### config.mk
export PLATFORM = asap7
export DESIGN_NAME = axis_pattern_gen_flat
export DESIGN_NICKNAME = d
export VERILOG_FILES = /design/src/rtl/axis_pattern_gen_if.sv /design/src/rtl/axis_pattern_gen.sv /design/src/flat_wrapper.sv
export SDC_FILE = /design/constraint.sdc
export NUM_CORES = 1
export LEC_CHECK = 0
export ABC_AREA = 1
export BUFFER_PORTS_ARGS = -buffer_cell BUFx2_ASAP7_75t_R
export CORE_ASPECT_RATIO = 1.4
export CORE_UTILIZATION = 49
export CORNER = BC
export CTS_CLUSTER_DIAMETER = 15
export DETAILED_ROUTE_END_ITERATION = 8
export MAX_ROUTING_LAYER = M5
export PLACE_DENSITY = 0.78
export SKIP_CTS_REPAIR_TIMING = 1
export SLEW_MARGIN = 40
export SYNTH_ARGS = -nofsm -noshare
export SYNTH_HDL_FRONTEND = slang
export SYNTH_SLANG_ARGS = --single-unit
### constraint.sdc
# times in ps, capacitances in fF
create_clock -name i_axis_clk -period 280 [get_ports i_axis_clk]
set_input_delay 56 -clock i_axis_clk [delete_from_list [all_inputs] [get_ports i_axis_clk]]
set_output_delay 56 -clock i_axis_clk [all_outputs]
set_load 2 [all_outputs]
### src/rtl/axis_pattern_gen_if.sv
// axis_pattern_gen_if: AXI-Stream bundle (tdata/tuser/tlast/tvalid/tready).
// master drives payload and valid and samples ready; slave is the mirror.
interface axis_pattern_gen_if #(
   parameter int AXIS_DATA_WIDTH = 32
);
   logic                       tuser;
   logic                       tvalid;
   logic                       tready;
   logic                       tlast;
   logic [AXIS_DATA_WIDTH-1:0] tdata;

   modport master (
      output tuser,
      output tvalid,
      output tlast,
      output tdata,
      input  tready
   );

   modport slave (
      input  tuser,
      input  tvalid,
      input  tlast,
      input  tdata,
      output tready
   );
endinterface

### src/rtl/axis_pattern_gen.sv
// axis_pattern_gen: framed AXI-Stream packet source for bring-up/throughput.
// Ports: i_axis_clk, i_axis_rst (sync, active-low); run control i_start,
// i_abort, i_pkt_len, i_pkt_count, i_seed; status o_busy, o_done,
// o_pkt_sent; stream o_axis_out (master modport: tuser/tvalid/tlast/tdata,
// tready in). Macro AXIS_PATTERN_GEN_LFSR_EN: data advances as a 32-bit
// LFSR instead of +1 per transfer.
module axis_pattern_gen #(
   parameter int AXIS_DATA_WIDTH = 32,
   parameter int LEN_WIDTH       = 16,
   parameter int GAP_CYCLES      = 0
) (
   input  logic                       i_axis_clk,
   input  logic                       i_axis_rst,
   input  logic                       i_start,
   input  logic                       i_abort,
   input  logic [LEN_WIDTH-1:0]       i_pkt_len,
   input  logic [LEN_WIDTH-1:0]       i_pkt_count,
   input  logic [AXIS_DATA_WIDTH-1:0] i_seed,
   output logic                       o_busy,
   output logic                       o_done,
   output logic [LEN_WIDTH-1:0]       o_pkt_sent,
   axis_pattern_gen_if.master         o_axis_out
);
   localparam logic [1:0] S_IDLE = 2'd0;
   localparam logic [1:0] S_SEND = 2'd1;
   localparam logic [1:0] S_GAP  = 2'd2;
   localparam logic [1:0] S_DONE = 2'd3;

   localparam int GW = (GAP_CYCLES > 1) ? $clog2(GAP_CYCLES) : 1;
   localparam logic [GW-1:0] GAP_LAST =
      GW'((GAP_CYCLES > 0) ? GAP_CYCLES - 1 : 0);

   logic [1:0]                 r_state;
   logic [LEN_WIDTH-1:0]       r_len;
   logic [LEN_WIDTH-1:0]       r_count;
   logic [LEN_WIDTH-1:0]       r_beat;
   logic [LEN_WIDTH-1:0]       r_sent;
   logic [AXIS_DATA_WIDTH-1:0] r_data;
   logic [GW-1:0]              r_gap;
   logic                       r_abort;

   logic                       w_send;
   logic                       w_xfer;
   logic                       w_first;
   logic                       w_last;
   logic                       w_run_end;
   logic [LEN_WIDTH-1:0]       w_sent_nxt;
   logic [AXIS_DATA_WIDTH-1:0] w_data_nxt;
   logic [AXIS_DATA_WIDTH-1:0] w_seed;

`ifdef AXIS_PATTERN_GEN_LFSR_EN
   if (AXIS_DATA_WIDTH != 32) begin : g_width_chk
      $error("axis_pattern_gen: LFSR data needs AXIS_DATA_WIDTH == 32");
   end

   // All-zero is the LFSR lock-up state, so it is never loaded.
   assign w_seed = (i_seed == '0) ? AXIS_DATA_WIDTH'(1) : i_seed;
   assign w_data_nxt = {r_data[30:0],
                        r_data[31] ^ r_data[21] ^ r_data[1] ^ r_data[0]};
`else
   assign w_seed     = i_seed;
   assign w_data_nxt = r_data + AXIS_DATA_WIDTH'(1);
`endif

   assign w_send     = (r_state == S_SEND);
   assign w_xfer     = w_send && o_axis_out.tready;
   assign w_first    = (r_beat == '0);
   assign w_last     = (r_beat == r_len - LEN_WIDTH'(1));
   assign w_sent_nxt = r_sent + LEN_WIDTH'(1);
   // Abort seen on the tlast cycle itself still ends the run here.
   assign w_run_end  = (w_sent_nxt == r_count) || r_abort || i_abort;

   assign o_axis_out.tvalid = w_send;
   assign o_axis_out.tuser  = w_send && w_first;
   assign o_axis_out.tlast  = w_send && w_last;
   assign o_axis_out.tdata  = r_data;
   assign o_busy            = (r_state != S_IDLE);
   assign o_done            = (r_state == S_DONE);
   assign o_pkt_sent        = r_sent;

   always_ff @(posedge i_axis_clk) begin
      if (!i_axis_rst) begin
         r_state <= S_IDLE;
         r_len   <= '0;
         r_count <= '0;
         r_beat  <= '0;
         r_sent  <= '0;
         r_data  <= '0;
         r_gap   <= '0;
         r_abort <= 1'b0;
      end else begin
         case (r_state)
            S_IDLE: begin
               r_abort <= 1'b0;
               if (i_start) begin
                  r_len   <= i_pkt_len;
                  r_count <= i_pkt_count;
                  r_data  <= w_seed;
                  r_beat  <= '0;
                  r_sent  <= '0;
                  if (i_pkt_len != '0 && i_pkt_count != '0) begin
                     r_state <= S_SEND;
                  end else begin
                     r_state <= S_DONE;
                  end
               end
            end
            S_SEND: begin
               if (i_abort) begin
                  r_abort <= 1'b1;
               end
               if (w_xfer) begin
                  r_data <= w_data_nxt;
                  if (w_last) begin
                     r_beat <= '0;
                     r_sent <= w_sent_nxt;
                     if (w_run_end) begin
                        r_state <= S_DONE;
                     end else if (GAP_CYCLES > 0) begin
                        r_state <= S_GAP;
                        r_gap   <= '0;
                     end
                  end else begin
                     r_beat <= r_beat + LEN_WIDTH'(1);
                  end
               end
            end
            S_GAP: begin
               if (i_abort) begin
                  r_state <= S_DONE;
               end else if (r_gap == GAP_LAST) begin
                  r_state <= S_SEND;
               end else begin
                  r_gap <= r_gap + GW'(1);
               end
            end
            default: begin
               r_state <= S_IDLE;
            end
         endcase
      end
   end
endmodule

### src/flat_wrapper.sv
// flat-port wrapper written by rule: the top's interface ports become plain ports
module axis_pattern_gen_flat 
#(
   parameter int AXIS_DATA_WIDTH = 32,
   parameter int LEN_WIDTH       = 16,
   parameter int GAP_CYCLES      = 0
)
  (i_axis_clk, i_axis_rst, i_start, i_abort, i_pkt_len, i_pkt_count, i_seed, o_busy, o_done, o_pkt_sent, o_axis_out_tuser, o_axis_out_tvalid, o_axis_out_tlast, o_axis_out_tdata, o_axis_out_tready);
  axis_pattern_gen_if #(.AXIS_DATA_WIDTH(AXIS_DATA_WIDTH)) o_axis_out_i ();
  input  logic i_axis_clk;
  input  logic i_axis_rst;
  input  logic i_start;
  input  logic i_abort;
  input  logic [LEN_WIDTH-1:0] i_pkt_len;
  input  logic [LEN_WIDTH-1:0] i_pkt_count;
  input  logic [AXIS_DATA_WIDTH-1:0] i_seed;
  output logic o_busy;
  output logic o_done;
  output logic [LEN_WIDTH-1:0] o_pkt_sent;
  output wire logic [$bits(o_axis_out_i.tuser)-1:0] o_axis_out_tuser;
  output wire logic [$bits(o_axis_out_i.tvalid)-1:0] o_axis_out_tvalid;
  output wire logic [$bits(o_axis_out_i.tlast)-1:0] o_axis_out_tlast;
  output wire logic [$bits(o_axis_out_i.tdata)-1:0] o_axis_out_tdata;
  input wire logic [$bits(o_axis_out_i.tready)-1:0] o_axis_out_tready;
  assign o_axis_out_tuser = o_axis_out_i.tuser;
  assign o_axis_out_tvalid = o_axis_out_i.tvalid;
  assign o_axis_out_tlast = o_axis_out_i.tlast;
  assign o_axis_out_tdata = o_axis_out_i.tdata;
  assign o_axis_out_i.tready = o_axis_out_tready;
  axis_pattern_gen #(.AXIS_DATA_WIDTH(AXIS_DATA_WIDTH), .LEN_WIDTH(LEN_WIDTH), .GAP_CYCLES(GAP_CYCLES)) u_core (.i_axis_clk(i_axis_clk), .i_axis_rst(i_axis_rst), .i_start(i_start), .i_abort(i_abort), .i_pkt_len(i_pkt_len), .i_pkt_count(i_pkt_count), .i_seed(i_seed), .o_busy(o_busy), .o_done(o_done), .o_pkt_sent(o_pkt_sent), .o_axis_out(o_axis_out_i));
endmodule
### asap7_excerpts/config.mk
# From asap7/config.mk (excerpt)
# A value set with ?= is a default, which the design's own settings replace.
export DONT_USE_CELLS          = *x1p*_ASAP7* *xp*_ASAP7*
export DONT_USE_CELLS          += SDF* ICG*
export MIN_ROUTING_LAYER       ?= M2
export MIN_CLK_ROUTING_LAYER   ?= M4
export MAX_ROUTING_LAYER       ?= M7
### asap7_excerpts/tech.lef
# From asap7/lef/asap7_tech_1x_201209.lef (excerpt)
LAYER M1
  TYPE ROUTING ;
  DIRECTION VERTICAL ;
  PITCH 0.036 ;
  WIDTH 0.018 ;
END M1
LAYER M2
  TYPE ROUTING ;
  DIRECTION HORIZONTAL ;
  WIDTH 0.018 ;
  PITCH 0.045 0.036 ;
END M2
LAYER M3
  TYPE ROUTING ;
  DIRECTION VERTICAL ;
  PITCH 0.036 ;
  WIDTH 0.018 ;
END M3
LAYER M4
  TYPE ROUTING ;
  DIRECTION HORIZONTAL ;
  PITCH 0.048 ;
  WIDTH 0.024 ;
END M4
LAYER M5
  TYPE ROUTING ;
  DIRECTION VERTICAL ;
  PITCH 0.048 ;
  WIDTH 0.024 ;
END M5
LAYER M6
  TYPE ROUTING ;
  DIRECTION HORIZONTAL ;
  PITCH 0.064 ;
  WIDTH 0.032 ;
END M6
LAYER M7
  TYPE ROUTING ;
  DIRECTION VERTICAL ;
  PITCH 0.064 ;
  WIDTH 0.032 ;
  TYPE ROUTING ;
  DIRECTION VERTICAL ;
END M7
# From asap7/lef/asap7sc7p5t_28_R_1x_220121a.lef (excerpt)
SITE asap7sc7p5t
  CLASS CORE ;
  SIZE 0.054 BY 0.270 ;
END asap7sc7p5t
### asap7_excerpts/setRC.tcl
# From asap7/setRC.tcl (excerpt)
# kohm/um and fF/um, for estimates until the routed wires are extracted.
set_layer_rc -layer M2 -resistance 4.62311E-02 -capacitance 1.84542E-01
set_layer_rc -layer M3 -resistance 3.63251E-02 -capacitance 1.53955E-01
set_layer_rc -layer M4 -resistance 2.03083E-02 -capacitance 1.89434E-01
set_layer_rc -layer M5 -resistance 1.93005E-02 -capacitance 1.71593E-01
set_layer_rc -layer M6 -resistance 1.18619E-02 -capacitance 1.76146E-01
set_layer_rc -layer M7 -resistance 1.25311E-02 -capacitance 1.47030E-01
set_wire_rc -signal -resistance 3.23151E-02 -capacitance 1.73323E-01
set_wire_rc -clock -resistance 5.13971E-02 -capacitance 1.44549E-01
### asap7_excerpts/cells.lib
/* An excerpt, not the whole library; the values are those that the flow read. It holds, for a
   selection of cell families, the type with the most instances after synthesis of the first run.
   Some cells of the worst setup path after synthesis of the first run are included. Delay tables
   are given for some arcs of that path, cut to the rows and columns near its slews and loads. All
   files have the units and conditions of the first. Other cells, attributes and tables are omitted.
   */
/* asap7/lib/NLDM/asap7sc7p5t_INVBUF_RVT_FF_nldm_220122.lib.gz */
library (asap7sc7p5t_INVBUF_RVT_FF_nldm_211120) {
  delay_model : table_lookup;
  capacitive_load_unit (1,ff);
  leakage_power_unit : "1pW";
  time_unit : "1ps";
  voltage_unit : "1V";
  nom_temperature : 0;
  nom_voltage : 0.77;
  operating_conditions (PVT_0P77V_0C) {
    process : 1;
    temperature : 0;
    voltage : 0.77;
  }
  lu_table_template (delay_template_7x7_x1) {
    variable_1 : input_net_transition;
    variable_2 : total_output_net_capacitance;
  }
  cell (INVx1_ASAP7_75t_R) {
    area : 0.04374;
    leakage_power () {
      value : 32.6162;
    }
    pin (Y) {
      direction : output;
      function : "!A";
    }
    pin (A) {
      direction : input;
      capacitance : 0.683716;
    }
  }
  cell (INVx2_ASAP7_75t_R) {
    area : 0.05832;
    pin (Y) {
      direction : output;
      function : "!A";
      timing () {
        related_pin : "A";
        timing_sense : negative_unate;
        timing_type : combinational;
        cell_fall (delay_template_7x7_x1) {
          index_1 ("10, 20, 40, 80");
          index_2 ("1.44, 2.88");
          values ( \
            "5.5889, 7.70026", \
            "7.02784, 9.84565", \
            "8.81972, 12.6278", \
            "10.8972, 15.9492" \
          );
        }
      }
    }
    pin (A) {
      direction : input;
      capacitance : 1.32045;
    }
  }
}
/* asap7/lib/NLDM/asap7sc7p5t_SIMPLE_RVT_FF_nldm_211120.lib.gz */
library (asap7sc7p5t_SIMPLE_RVT_FF_nldm_250407) {
  lu_table_template (delay_template_7x7) {
    variable_1 : input_net_transition;
    variable_2 : total_output_net_capacitance;
  }
  cell (NAND2x1_ASAP7_75t_R) {
    area : 0.08748;
    cell_leakage_power : 73.0228;
    leakage_power () {
      value : 73.0228;
    }
    pin (Y) {
      direction : output;
      function : "(!A) + (!B)";
      timing () {
        related_pin : "B";
        timing_sense : negative_unate;
        timing_type : combinational;
        cell_rise (delay_template_7x7) {
          index_1 ("10, 20");
          index_2 ("0.72, 1.44, 2.88");
          values ( \
            "7.80387, 9.91639, 13.8902", \
            "10.0462, 12.84, 17.2648" \
          );
        }
      }
    }
    pin (A) {
      direction : input;
      capacitance : 1.07898;
    }
    pin (B) {
      direction : input;
      capacitance : 1.08055;
    }
  }
  cell (NOR2x2_ASAP7_75t_R) {
    area : 0.1458;
    pin (Y) {
      direction : output;
      function : "(!A * !B)";
      timing () {
        related_pin : "A";
        timing_sense : negative_unate;
        timing_type : combinational;
        cell_fall (delay_template_7x7) {
          index_1 ("20, 40");
          index_2 ("5.76, 11.52, 23.04");
          values ( \
            "16.8879, 23.7455, 37.2477", \
            "21.8272, 29.9906, 43.7167" \
          );
        }
      }
    }
    pin (A) {
      direction : input;
      capacitance : 2.10831;
    }
    pin (B) {
      direction : input;
      capacitance : 2.22658;
    }
  }
}
/* asap7/lib/NLDM/asap7sc7p5t_SEQ_RVT_FF_nldm_220123.lib */
library (asap7sc7p5t_SEQ_RVT_FF_nldm_220123) {
  lu_table_template (delay_template_7x7) {
    variable_1 : input_net_transition;
    variable_2 : total_output_net_capacitance;
  }
  cell (DFFHQNx1_ASAP7_75t_R) {
    area : 0.2916;
    leakage_power () {
      value : 150.698;
    }
    pin (QN) {
      direction : output;
      function : "IQN";
      timing () {
        related_pin : "CLK";
        timing_sense : non_unate;
        timing_type : rising_edge;
        cell_fall (delay_template_7x7) {
          index_1 ("5, 10");
          index_2 ("1.44, 2.88, 5.76");
          values ( \
            "35.789, 41.5655, 50.4255", \
            "37.3171, 43.095, 51.954" \
          );
        }
      }
    }
    pin (CLK) {
      direction : input;
      capacitance : 0.52201;
    }
    pin (D) {
      direction : input;
      capacitance : 0.62135;
    }
    ff (IQN,IQNN) {
      clocked_on : "CLK";
      next_state : "!D";
    }
  }
}
* Word-level counts from Yosys, hierarchy flattened *
Cells that the tools add are included.
W data, S select, Z words.

storage, ports and cells
  bits in latches = 0
  bits in registers = 100
  memories kept = 0
  memory bits (writable) = 0
  memory bits (read-only) = 0
  logic and storage cells = 64
  input bits = 69

operators by class
  bitwise gates (word level) = 1
  divide/modulo/power cells = 0
  $lt $le $gt $ge = 0
  multiplexer cells = 21
  add/subtract/negate cells = 5
  shifts and indexed selects = 0
  reduce and logical (&&, ||, !) cells = 18
  multiply operators = 0
  eq/ne operators = 11

operator list
  operator                 count
  $mux W16                 5
  $mux W32                 2
  $pmux W16 S2             2
  $pmux W32 S2             1
  $add A16 B1 Y16 const B  2
  $add A32 B1 Y32 const B  1
  $eq A16 B16 Y1           2
  $reduce_bool A16 Y1      2
  $logic_not A16 Y1        1
  $sub A16 B1 Y16 const B  1
  $mux W2                  7
  $ne A2 B2 Y1 const B     5
  $pmux W2 S3              1
  $reduce_and A2 Y1        3
  $reduce_and A5 Y1        1
  $eq A2 B2 Y1 const B     2
  $logic_and A1 B1 Y1      4
  $reduce_and A4 Y1        1
  $reduce_bool A2 Y1       2
  $ne A3 B3 Y1 const B     1
  $reduce_and A3 Y1        1
  $eq A2 B1 Y1 const B     1
  $logic_not A2 Y1         1
  $logic_or A1 B1 Y1       2
  other kinds (4)          5

* Longest topological paths before layout *
Gate-level depths: netlist of the first run.

  word-level depth = 8
  gate-level depth with buffers = 14

* Worst setup path after synthesis of the first run *
No wires, ideal clock.

  path type = reg-to-output
  start = register u_core.r_len[1]
  end = output o_axis_out_tlast
  path slack = -22.3 ps
  data required time = 224.0 ps
  arrival time = 246.3 ps
  stages on the path, launching flop included = 14
  cells stage by stage = DFFHQNx1 > NAND2x2 > NOR2x2 > NAND2x2 > INVx2 > NAND2x1 > XNOR2x2 > NOR2x1 > NAND2x1 > NOR2x1 > NAND3x1 > NOR2x1 > NAND2x2 > INVx1

on the way
  cells in the longest elaborated chain, start to end = 3

ends and longest elaborated chain
  what                    line                    text
  start, declared         axis_pattern_gen.sv:34  logic [LEN_WIDTH-1:0] r_len;
  start signal, assigned  axis_pattern_gen.sv:96  r_len <= i_pkt_len;
  $sub A16 B1 Y16         axis_pattern_gen.sv:68  assign w_last = (r_beat == r_len - LEN_WIDTH'(1));
  $eq A16 B16 Y1          axis_pattern_gen.sv:68
  $logic_and A1 B1 Y1     axis_pattern_gen.sv:75  assign o_axis_out.tlast = w_send && w_last;
  end, declared           flat_wrapper.sv:22      output wire logic [$bits(o_axis_out_i.tlast)-1:0] o_axis_out_tlast;

No other way between the ends.

* Worst setup path after layout of the first run *
Same ends and word-level chain as after synthesis.

* The excerpt's cells in the synthesized netlist of the first run *
instances and area
  cell type                      count  total area (µm²)
  INVx1                          140    6.124
  DFFHQNx1                       99     28.868
  NAND2x1                        98     8.573
  NOR2x2                         5      0.729
  INVx2                          3      0.175
  types not in the excerpt (30)  518    59.049
  all cells                      863    103.518

* Worst setup path after synthesis of the first run, arc by arc *
No wires, ideal clock.

start of the path
  path type = reg-to-output
  clock arrival at the launching flip-flop = 0.0 ps

arcs
  cell type  pins       edge in and out  input slew (ps)  output load (fF)  arc delay (ps)  arrival at the output (ps)
  DFFHQNx1   CLK to QN  rise to fall     0.0              3.98              43.4            43.4
  NAND2x2    B to Y     fall to rise     29.9             5.47              19.6            63.1
  NOR2x2     A to Y     rise to fall     24.4             9.69              22.9            85.9
  NAND2x2    A to Y     fall to rise     30.9             4.84              20.6            106.5
  INVx2      A to Y     rise to fall     24.4             2.31              9.2             115.7
  NAND2x1    B to Y     fall to rise     11.2             1.93              11.6            127.4
  XNOR2x2    B to Y     rise to rise     21.4             1.10              24.1            151.5
  NOR2x1     B to Y     rise to fall     8.1              1.08              7.6             159.0
  NAND2x1    B to Y     fall to rise     12.5             1.10              9.6             168.6
  NOR2x1     B to Y     rise to fall     11.8             1.34              9.2             177.8
  NAND3x1    B to Y     fall to rise     12.5             1.10              12.7            190.5
  NOR2x1     B to Y     rise to fall     16.6             5.06              19.8            210.3
  NAND2x2    B to Y     fall to rise     29.2             7.30              22.2            232.5
  INVx1      A to Y     rise to fall     31.5             2.00              13.8            246.3

at the end point
  arrival time = 246.3 ps
  data required time = 224.0 ps
  path slack = -22.3 ps

==> metrics, run 1 <==
status=finished with violations; initial core utilization=49.6%; Mapped Nets=932; hold endpoint=u_core.o_axis_out.tdata[28]; routed len/inst=1.98 um; clock-pin transition on the worst setup and hold timing paths=22 ps; post-route cell area=121 sq um; Async SR Flop Fraction=0%; DR vias/cell=6.73; Setup crit end kind=primary output; H-tree depth=3; Combinational Power Share=37.1%; final-report setup violation count=1; Worst-Skew Late Latency=52 ps; post-route setup slack=-64.5 ps; routed wl M3=1210 um; IO buf count=121; number of max-cap violations=0; Layout Skew=5.20 ps; clk sinks=99; via count of the first global-routing pass=7496; Syn Area/Cell=0.120 sq um; kind of launch point of the worst setup path=register; Min-Delay Path Depth=3; area grow syn2layout=16.8%; final worst-path cycle share=123%; Placer Congestion=0.594; DRT M2 WL=817 um; final WL=2280 um; Final Hold Fails=0; DR vias=7736; I/O pins=122; worst reg2reg setup slack=2 ps; internal power=955 uW; clock share of power=21.5%; worst reg2reg path depth=13; fin. max-slew vios=0; Ys Warns=1; sequential power share=41.4%; first-pass GRT wire length=3580 um; Synth Instances=863; register area=28.9 sq um; Die H=19.2 um; Tmin final=345 ps; area occupied by multi-input gates=64.8 sq um; NetSw=531 uW; worst hold path class=input pin to register; hpwl dp=1760 um; dpl cells=1128; Critical R2R Launch=u_core.r_len[1]; Synth Flop Type=DFFHQNx1; Filler cells=1117; Setup CP Type=register to primary output; failing checks=negative setup slack; RSZ-0062 raised after global routing=true; Switching Fraction=35.7%; Crit Path Max Fanout=7; max layer used=M5; largest net degree at the start of global routing=49; DRC violation count after routing=0; Horiz. Die Dim=14.3 um; CP arrival=289 ps; Mapped Area=104 sq um; fmax=2900 MHz; Critical R2R Capture=u_core.o_pkt_sent[1]; Max clock buf depth=2; hold_sp=i_seed[28]; antenna-violating nets left=0; DP Area=118 sq um; worst vdd ir=0.00328 V; CTS Root Buffer Type=BUFx4; Seq cells post-synth=99; CORE AREA=209 sq um; worst slew pin tran=96.1 ps; power per cell area=12300 nW/um^2; Seq/Total Area, Yosys=27.9%; TritonRoute pass-1 iters=4; post-route insts no fill=1149; total gr overflow=0; FP Rows=63; die area=274 sq um; Unique masters post-synth=35; DR WL M4=180 um; Lkg Pwr=75.2 nW; Global Route Usage Sum=13.2%; CTS buffer count=9; Starting DRT DRC Count=100; CTS tree=built; Critical Path RT=224 ps; worst hold slack=19.8 ps; Ant. Diodes=0; Worst Setup SP=u_core.r_len[1]; Layout Utilization=58.0%; Max transition margin=70.0%; Final nets=1088; share of cells above drive strength 1=35.3%
[per-layer routing]
metal,vias to the layer above,global-route usage (%)
M1,3136,-
M2,4136,20.5
M3,385,23.0
M4,79,2.51
M5,0,2.83
M6,0,-
M7,-,-
[logic make-up after synthesis]
logic type,Yosys count,share of synthesized area [%]
and+or+nand+nor,307,30.4
AOI/OAI and AO/OA,213,23.7
DFF,99,27.9
xor gates and xnor gates,54,8.37
buffers and inverters,190,9.63
[cells in the mapped netlist, types with 6 or more instances]
cell type / count / area, sq um
INVx1: 140 / 6.12
DFFHQNx1: 99 / 28.9
NAND2x1: 98 / 8.57
NOR2x1: 73 / 6.39
AOI21x1: 50 / 5.83
XOR2x2: 50 / 8.02
OAI21x1: 49 / 5.72
BUFx2: 41 / 2.99
OA211x2: 35 / 4.08
NAND3x1: 34 / 5.45
AO21x1: 32 / 2.80
OR4x1: 23 / 2.35
AND2x2: 21 / 1.84
OA21x2: 21 / 2.14
AND3x1: 17 / 1.49
NOR3x1: 12 / 1.92
OAI22x1: 8 / 1.17
AND4x1: 7 / 0.714
NAND2x2: 6 / 0.875
[worst max-delay path, stage by stage, from the launching register on]
cell and delay [ps]:
DFFHQNx1 46, NAND2x2 17, NOR2x2 20, NAND2x2 16, INVx2 8, NAND2x1 11
XNOR2x2 24, NOR2x1 8, NAND2x1 11, NOR2x1 10, NAND3x1 13, NOR2x1 17
NAND2x2 15, INVx2 6, BUFx3 14
[worst max path at each step]
| stage | slack, ps | to | depth (start not counted) |
|---|---|---|---|
| CTS | -70 | o_axis_out_tlast | 14 |
| detailed placement | -12 | o_axis_out_tlast | 14 |
| global placement | -7 | o_axis_out_tlast | 14 |
| floorplan | -20 | o_axis_out_tlast | 13 |
| finish | -65 | o_axis_out_tlast | 14 |
| global route | -76 | o_axis_out_tlast | 14 |
[state kept, by name, indices dropped and copies added, names as in the netlist]
signal / count
u_core.r_abort: 1
u_core.r_count: 16
u_core.o_axis_out.tdata: 32
u_core.o_pkt_sent: 16
u_core.r_state: 2
u_core.r_beat: 16
u_core.r_len: 16
[final cells by class]
cell class	count	area share (%)
multi-input cells	574	53.6
clock inverters	4	0.494
inverters	144	5.32
clock buffers	11	1.05
well taps	126	3.04
flip-flops and latches	99	23.9
repair buffers	191	12.6
[through the flow]
stage	setup TNS, ps	setup slack, ps	power [mW]
after floorplan	-19.6	-19.6	1.05
after global placement	-9.50	-7.09	1.18
after detailed placement	-35.6	-11.8	1.18
after CTS	-82.5	-70.0	1.48
after global routing	-148	-75.9	1.53
final	-64.5	-64.5	1.49
[cells in the final DEF, fill, tap and decap left out, types with 9 or more instances in the layout]
| cell | count |
|---|---|
| NOR2x1 | 73 |
| OA211x2 | 35 |
| AO21x1 | 32 |
| DFFHQNx1 | 99 |
| BUFx2 | 121 |
| XOR2x2 | 50 |
| NOR3x1 | 11 |
| AOI21x1 | 50 |
| OR4x1 | 23 |
| BUFx3 | 65 |
| AND3x1 | 17 |
| NAND2x1 | 98 |
| AND2x2 | 21 |
| BUFx4 | 9 |
| NAND3x1 | 34 |
| INVx1 | 139 |
| OA21x2 | 21 |
| OAI21x1 | 49 |
[power groups by stage]
stage / Sequential [mW] / Combinational [mW] / Clock [mW]
after global placement: 0.636 / 0.539 / 0
after global routing: 0.618 / 0.574 / 0.335
after floorplan: 0.633 / 0.416 / 0
after CTS: 0.615 / 0.545 / 0.320
after detailed placement: 0.636 / 0.542 / 0
final: 0.615 / 0.551 / 0.319
(Power assumes the default switching activity.)
==> run 2: changes to the inputs <==
--- a/config.mk
+++ b/config.mk
@@ -12,7 +12,7 @@
 export CORNER = BC
 export CTS_CLUSTER_DIAMETER = 15
 export DETAILED_ROUTE_END_ITERATION = 8
-export MAX_ROUTING_LAYER = M5
+export GPL_TIMING_DRIVEN = 0
 export PLACE_DENSITY = 0.78
 export SKIP_CTS_REPAIR_TIMING = 1
 export SLEW_MARGIN = 40
==> run 2 against run 1 <==
Critical path type unchanged. Clock skew down 0.12 ps. Non-clock buffer count down 2. Power down 1.5%. Critical path depth unchanged. Largest cell class unchanged. First-iteration DRC count up 15%. The flow still finishes with violations (negative setup slack).
==> metrics, run 2 (synthesis gave the netlist of run 1 again) <==
number of max-cap violations=0 (unchanged); Critical Path RT=224 ps (about the same); Ant. Diodes=0 (unchanged); CTS Root Buffer Type=BUFx4; Layout Skew=5.08 ps (-0.120 ps); internal power=926 uW (-3.0%); DR vias/cell=6.85 (+1.7%); TritonRoute pass-1 iters=4 (unchanged); Die H=19.2 um (unchanged); setup TNS=-85.8 ps (-21.3 ps); Crit Path Max Fanout=7 (unchanged); status=finished with violations; fmax=2740 MHz (-5.6%); clock share of power=21.5% (about the same); hold_sp=i_seed[28]; I/O pins=122 (unchanged); largest net degree at the start of global routing=17 (-65%); IO buf count=121 (unchanged); Lkg Pwr=74.5 nW (-0.97%); slowest stage cell, crit path=DFFHQNx2; NetSw=537 uW (+1.2%); CP arrival=309 ps (+20 ps); Tmin final=365 ps (+20.3 ps); Max clock buf depth=2 (unchanged); Min-Delay Path Depth=3 (unchanged); Switching Fraction=36.7% (+0.99 points); post-route setup slack=-84.9 ps (-20.3 ps); CTS buffer count=9 (unchanged); total gr overflow=0 (unchanged); CTS tree=built; worst hold path class=input pin to register; initial core utilization=49.6% (unchanged); FP Rows=63 (unchanged); worst reg2reg setup slack=-1 ps (-3 ps); first-pass GRT wire length=3720 um (+4.0%); DR vias=7859 (+1.6%); fin. max-slew vios=0 (unchanged); hold endpoint=u_core.o_axis_out.tdata[28]; share of cells above drive strength 1=36.1% (+0.82 points); Placer Congestion=0.589 (-0.78%); sequential power share=42.1% (+0.7 points); worst path cell trace=NAND2x2, NOR2x2, NAND2x2, INVx2, NAND2x1, XNOR2x2, NOR2x1, NAND2x1, NOR2x1, NAND3x1, NOR2x2, NAND2x2, INVx2, BUFx3; kind of launch point of the worst setup path=register; hpwl dp=1950 um (+11%); clock-pin transition on the worst setup and hold timing paths=25 ps (+3 ps); commonest non-fill, non-tap cell in the layout=BUFx2; power per cell area=12100 nW/um^2 (-1.1%); via count of the first global-routing pass=7386 (-1.5%); area grow syn2layout=16.4%; Final Hold Fails=0 (unchanged); worst reg2reg path depth=12 (-1); commonest cells after routing, fill and taps aside=BUFx2 (155), INVx1 (138), NAND2x1 (97); DRC violation count after routing=0 (unchanged); worst vdd ir=0.00417 V (+27%); Horiz. Die Dim=14.3 um (unchanged); RSZ-0062 raised after global routing=true; failing checks=negative setup slack; Worst-Skew Late Latency=52 ps (about the same); CORE AREA=209 sq um (unchanged); worst slew pin tran=58.5 ps (-37.6 ps); Setup CP Type=register to primary output; Pwr Total=1.46 mW (-1.5%); Final nets=1086 (-0.18%); Critical R2R Capture=u_core.o_pkt_sent[11]; antenna-violating nets left=0 (unchanged); Combinational Power Share=36.4% (-0.7 points); final worst-path cycle share=130% (+7.3 points); Max transition margin=81.7% (+12 points); cell mode on critical path=NAND2x2; max FFs per register=32 (unchanged); final WL=2420 um (+6.3%); CP peak stage delay=52 ps (+6 ps); clk sinks=99 (unchanged); routed len/inst=2.11 um (+6.4%); Filler cells=1129 (+1.1%); Critical R2R Launch=u_core.r_len[1]; Starting DRT DRC Count=115 (+15%); final-report setup violation count=2 (+1); die area=274 sq um (unchanged); Setup crit end kind=primary output; H-tree depth=3 (unchanged); Global Route Usage Sum=10.7% (-2.5 points)
run 2: worst max-delay path, delay by kind of cell, from the launching register on:
family | cells | cell delay (ps)
simple gates | 10 | 148
flops | 1 | 52
buf+inv | 3 | 29
xor+xnor | 1 | 24
run 2: final cells by class:
cell class / count / area [sq um] / area share (%)
multi-input cells: 574 / 64.9 / 53.9
flip-flops and latches: 99 / 28.9 / 24.0
repair buffers: 143 / 10.8 / 8.98
inverters: 144 / 6.46 / 5.36
plain buffers: 46 / 3.78 / 3.14
well taps: 126 / 3.67 / 3.05
clock buffers: 12 / 1.27 / 1.05
clock inverters: 4 / 0.598 / 0.496
run 2: power groups by stage:
stage | sequential (mW) | combinational [mW] | clock (mW)
final | 0.616 | 0.532 | 0.315
after detailed placement | 0.637 | 0.511 | 0
after global placement | 0.636 | 0.510 | 0
after floorplan | 0.633 | 0.416 | 0
after global routing | 0.619 | 0.551 | 0.328
after CTS | 0.616 | 0.513 | 0.314
run 2: per-layer routing:
| layer | track usage [%] | routed length (um) | vias up | share of wire [%] |
|---|---|---|---|---|
| M7 | 0 | 0 | - | 0 |
| M6 | 0 | 0 | 0 | 0 |
| M5 | 2.98 | 79 | 2 | 3.3 |
| M4 | 2.98 | 215 | 79 | 8.9 |
| M3 | 24.5 | 1290 | 414 | 53 |
| M2 | 21.1 | 832 | 4230 | 34 |
| M1 | - | - | 3134 | - |
run 2: how the worst max path moves through the flow:
stage / slack [ps] / startpoint / cells past startpoint / end
floorplan: -20 / u_core.r_len[1] / 13 / o_axis_out_tlast
global placement: -57 / u_core.r_len[1] / 14 / o_axis_out_tlast
detailed placement: -58 / u_core.r_len[1] / 14 / o_axis_out_tlast
CTS: -117 / u_core.r_len[1] / 14 / o_axis_out_tlast
global route: -99 / u_core.r_len[1] / 14 / o_axis_out_tlast
finish: -85 / u_core.r_len[1] / 14 / o_axis_out_tlast
run 2: through the flow:
| step | cell area, sq um | instances | utilization, % | setup slack (ps) | hold WS (ps) |
|---|---|---|---|---|---|
| floorplan | 104 | 863 | - | -19.6 | 33.3 |
| global placement | 116 | 1110 | 55.6 | -57.2 | 34.4 |
| detailed placement | 116 | 1110 | 55.6 | -58.5 | 34.5 |
| CTS | 118 | 1126 | 56.5 | -117 | 18.1 |
| global route | 120 | 1148 | 57.8 | -99.0 | 17.2 |
| finish | 120 | 1148 | 57.8 | -84.9 | 20.5 |
==> run 3: changes to the inputs <==
--- a/config.mk
+++ b/config.mk
@@ -13,7 +13,7 @@
 export CTS_CLUSTER_DIAMETER = 15
 export DETAILED_ROUTE_END_ITERATION = 8
 export GPL_TIMING_DRIVEN = 0
-export PLACE_DENSITY = 0.78
+export PLACE_DENSITY = 0.85
 export SKIP_CTS_REPAIR_TIMING = 1
 export SLEW_MARGIN = 40
 export SYNTH_ARGS = -nofsm -noshare
==> run 3 against run 2 <==
The flow still finishes with violations (negative setup slack). Fmax increased by 0.51%. Combinational power increased by 2%. Clock-buffer cell count increased by 1. Sequential power about the same. Clock power increased by 22%. Setup slack improved by 1.8 ps. Sequential cell count unchanged. Largest cell class unchanged. Largest power group unchanged.
==> metrics, run 3 (synthesis gave the netlist of run 1 again) <==
post-route insts no fill=1148 (unchanged); H-tree depth=3 (unchanged); Lkg Pwr=74.8 nW (+0.49%); CTS tree=built; Worst setup endpoint=o_axis_out_tlast; Pwr Total=1.54 mW (+5.4%); NetSw=537 uW (about the same); status=finished with violations; Switching Fraction=34.8% (-1.9 points); share of cells above drive strength 1=36.7% (+0.59 points); Tmin final=363 ps (-1.84 ps); Critical R2R Capture=u_core.o_pkt_sent[11]; Final Hold Fails=0 (unchanged); CP arrival=307 ps (-2 ps); RSZ-0062 raised after global routing=true; Max clock buf depth=2 (unchanged); routed len/inst=2.19 um (+4.0%); number of max-cap violations=0 (unchanged); Max transition margin=81.2% (-0.54 points); DRC violation count after routing=0 (unchanged); commonest non-fill, non-tap cell in the layout=BUFx2; post-route setup slack=-83.0 ps (+1.84 ps); dpl cells=1110 (unchanged); Placer Congestion=0.620 (+5.2%); Horiz. Die Dim=14.3 um (unchanged); max FFs per register=32 (unchanged); Setup crit end kind=primary output; post-route cell area=121 sq um (+0.73%); largest net degree at the start of global routing=17 (unchanged); via count of the first global-routing pass=7581 (+2.6%); Global Route Usage Sum=10.9% (+0.17 points); Worst Setup SP=u_core.r_len[1]; sequential power share=40.0% (-2.1 points); commonest cells after routing, fill and taps aside=BUFx2 (156), INVx1 (138), NAND2x1 (97); Ant. Diodes=0 (unchanged); internal power=1.00 mW (+8.5%); CTS Root Buffer Type=BUFx4; I/O pins=122 (unchanged); kind of launch point of the worst setup path=register; Die H=19.2 um (unchanged); Setup CP Type=register to primary output; fmax=2750 MHz (+0.51%); slowest stage cell, crit path=DFFHQNx2; antenna-violating nets left=0 (unchanged); setup TNS=-116 ps (-30.7 ps); total gr overflow=0 (unchanged); Layout Utilization=58.2% (+0.42 points); worst hold path class=input pin to register; TritonRoute pass-1 iters=4 (unchanged); CTS buffer count=9 (unchanged); final worst-path cycle share=130% (-0.66 points); Critical R2R Launch=u_core.r_len[1]; DR vias/cell=6.97 (+1.7%); Worst-Skew Late Latency=53 ps (about the same); IO buf count=121 (unchanged); initial core utilization=49.6% (unchanged); clock share of power=24.9% (+3.4 points); power per cell area=12700 nW/um^2 (+4.6%); final-report setup violation count=14 (+12); fin. max-slew vios=0 (unchanged); DR vias=7996 (+1.7%); DP Area=116 sq um (unchanged); worst reg2reg setup slack=-7 ps (-6 ps); Critical Path RT=224 ps (about the same); worst hold slack=19.4 ps (-1.10 ps); Place WS=-58.1 ps (+0.353 ps); final WL=2520 um (+4.0%); CP peak stage delay=52 ps (about the same); worst slew pin tran=60.2 ps (+1.71 ps); first-pass GRT wire length=3770 um (+1.3%); FP Rows=63 (unchanged); worst reg2reg path depth=13 (+1); Starting DRT DRC Count=97 (-16%); Final nets=1086 (unchanged); worst path cell trace=NAND2x2, NOR2x2, NAND2x2, BUFx3, NOR2x2, OR2x2, AND2x2, NAND2x1, NOR2x1, NAND3x1, NOR2x2, NAND2x2, INVx2, BUFx3; area grow syn2layout=17.2%; CORE AREA=209 sq um (unchanged); clock-pin transition on the worst setup and hold timing paths=24 ps (about the same); hpwl dp=2000 um (+2.3%); die area=274 sq um (unchanged); worst vdd ir=0.00397 V (-4.8%); clk sinks=99 (unchanged); Crit Path Max Fanout=7 (unchanged); failing checks=negative setup slack; Layout Skew=6.08 ps (+1.01 ps); Combinational Power Share=35.1% (-1.3 points)
## run 3: metal layers
layer  routed length [um]  share of wire, %  global-route usage, %
M3                   1380                55                   25.6
M5                    106               4.2                   3.30
M2                    791                31                   20.3
M4                    241               9.6                   3.10
M6                      0                 0                      0
M7                      0                 0                      0
## run 3: worst min path at each step
stage                                from                           to  slack [ps]  depth (start not counted)
floorplan           u_core.o_pkt_sent[14]        u_core.o_pkt_sent[14]          33                          1
global placement    u_core.o_pkt_sent[14]        u_core.o_pkt_sent[14]          34                          1
detailed placement  u_core.o_pkt_sent[14]        u_core.o_pkt_sent[14]          35                          1
CTS                            i_seed[28]  u_core.o_axis_out.tdata[28]          18                          3
global route                   i_seed[28]  u_core.o_axis_out.tdata[28]          17                          3
finish                         i_seed[28]  u_core.o_axis_out.tdata[28]          19                          3
## run 3: worst max-delay path, delay by kind of cell, from the launching register on
kind | cells | cell delay [ps]
buffers and inverters | 3 | 37
flip-flops | 1 | 52
AND/OR/NAND/NOR | 11 | 161
## run 3: area by class of cell
type / instances / area [sq um]
Sequential cell: 99 / 28.9
Clock buffer: 13 / 1.94
Inverter: 144 / 6.43
Tap cell: 126 / 3.67
Timing Repair Buffer: 143 / 10.9
Buffer: 46 / 3.73
Multi-Input combinational cell: 574 / 65.3
Fill cell: 1088 / 87.2
Clock inverter: 3 / 0.467
## run 3: power by group through the flow
| stage | Sequential (mW) | Clock [mW] | Combinational, mW |
|---|---|---|---|
| CTS | 0.616 | 0.383 | 0.513 |
| global placement | 0.637 | 0 | 0.507 |
| floorplan | 0.633 | 0 | 0.416 |
| finish | 0.616 | 0.384 | 0.541 |
| global route | 0.619 | 0.399 | 0.560 |
| detailed placement | 0.637 | 0 | 0.511 |
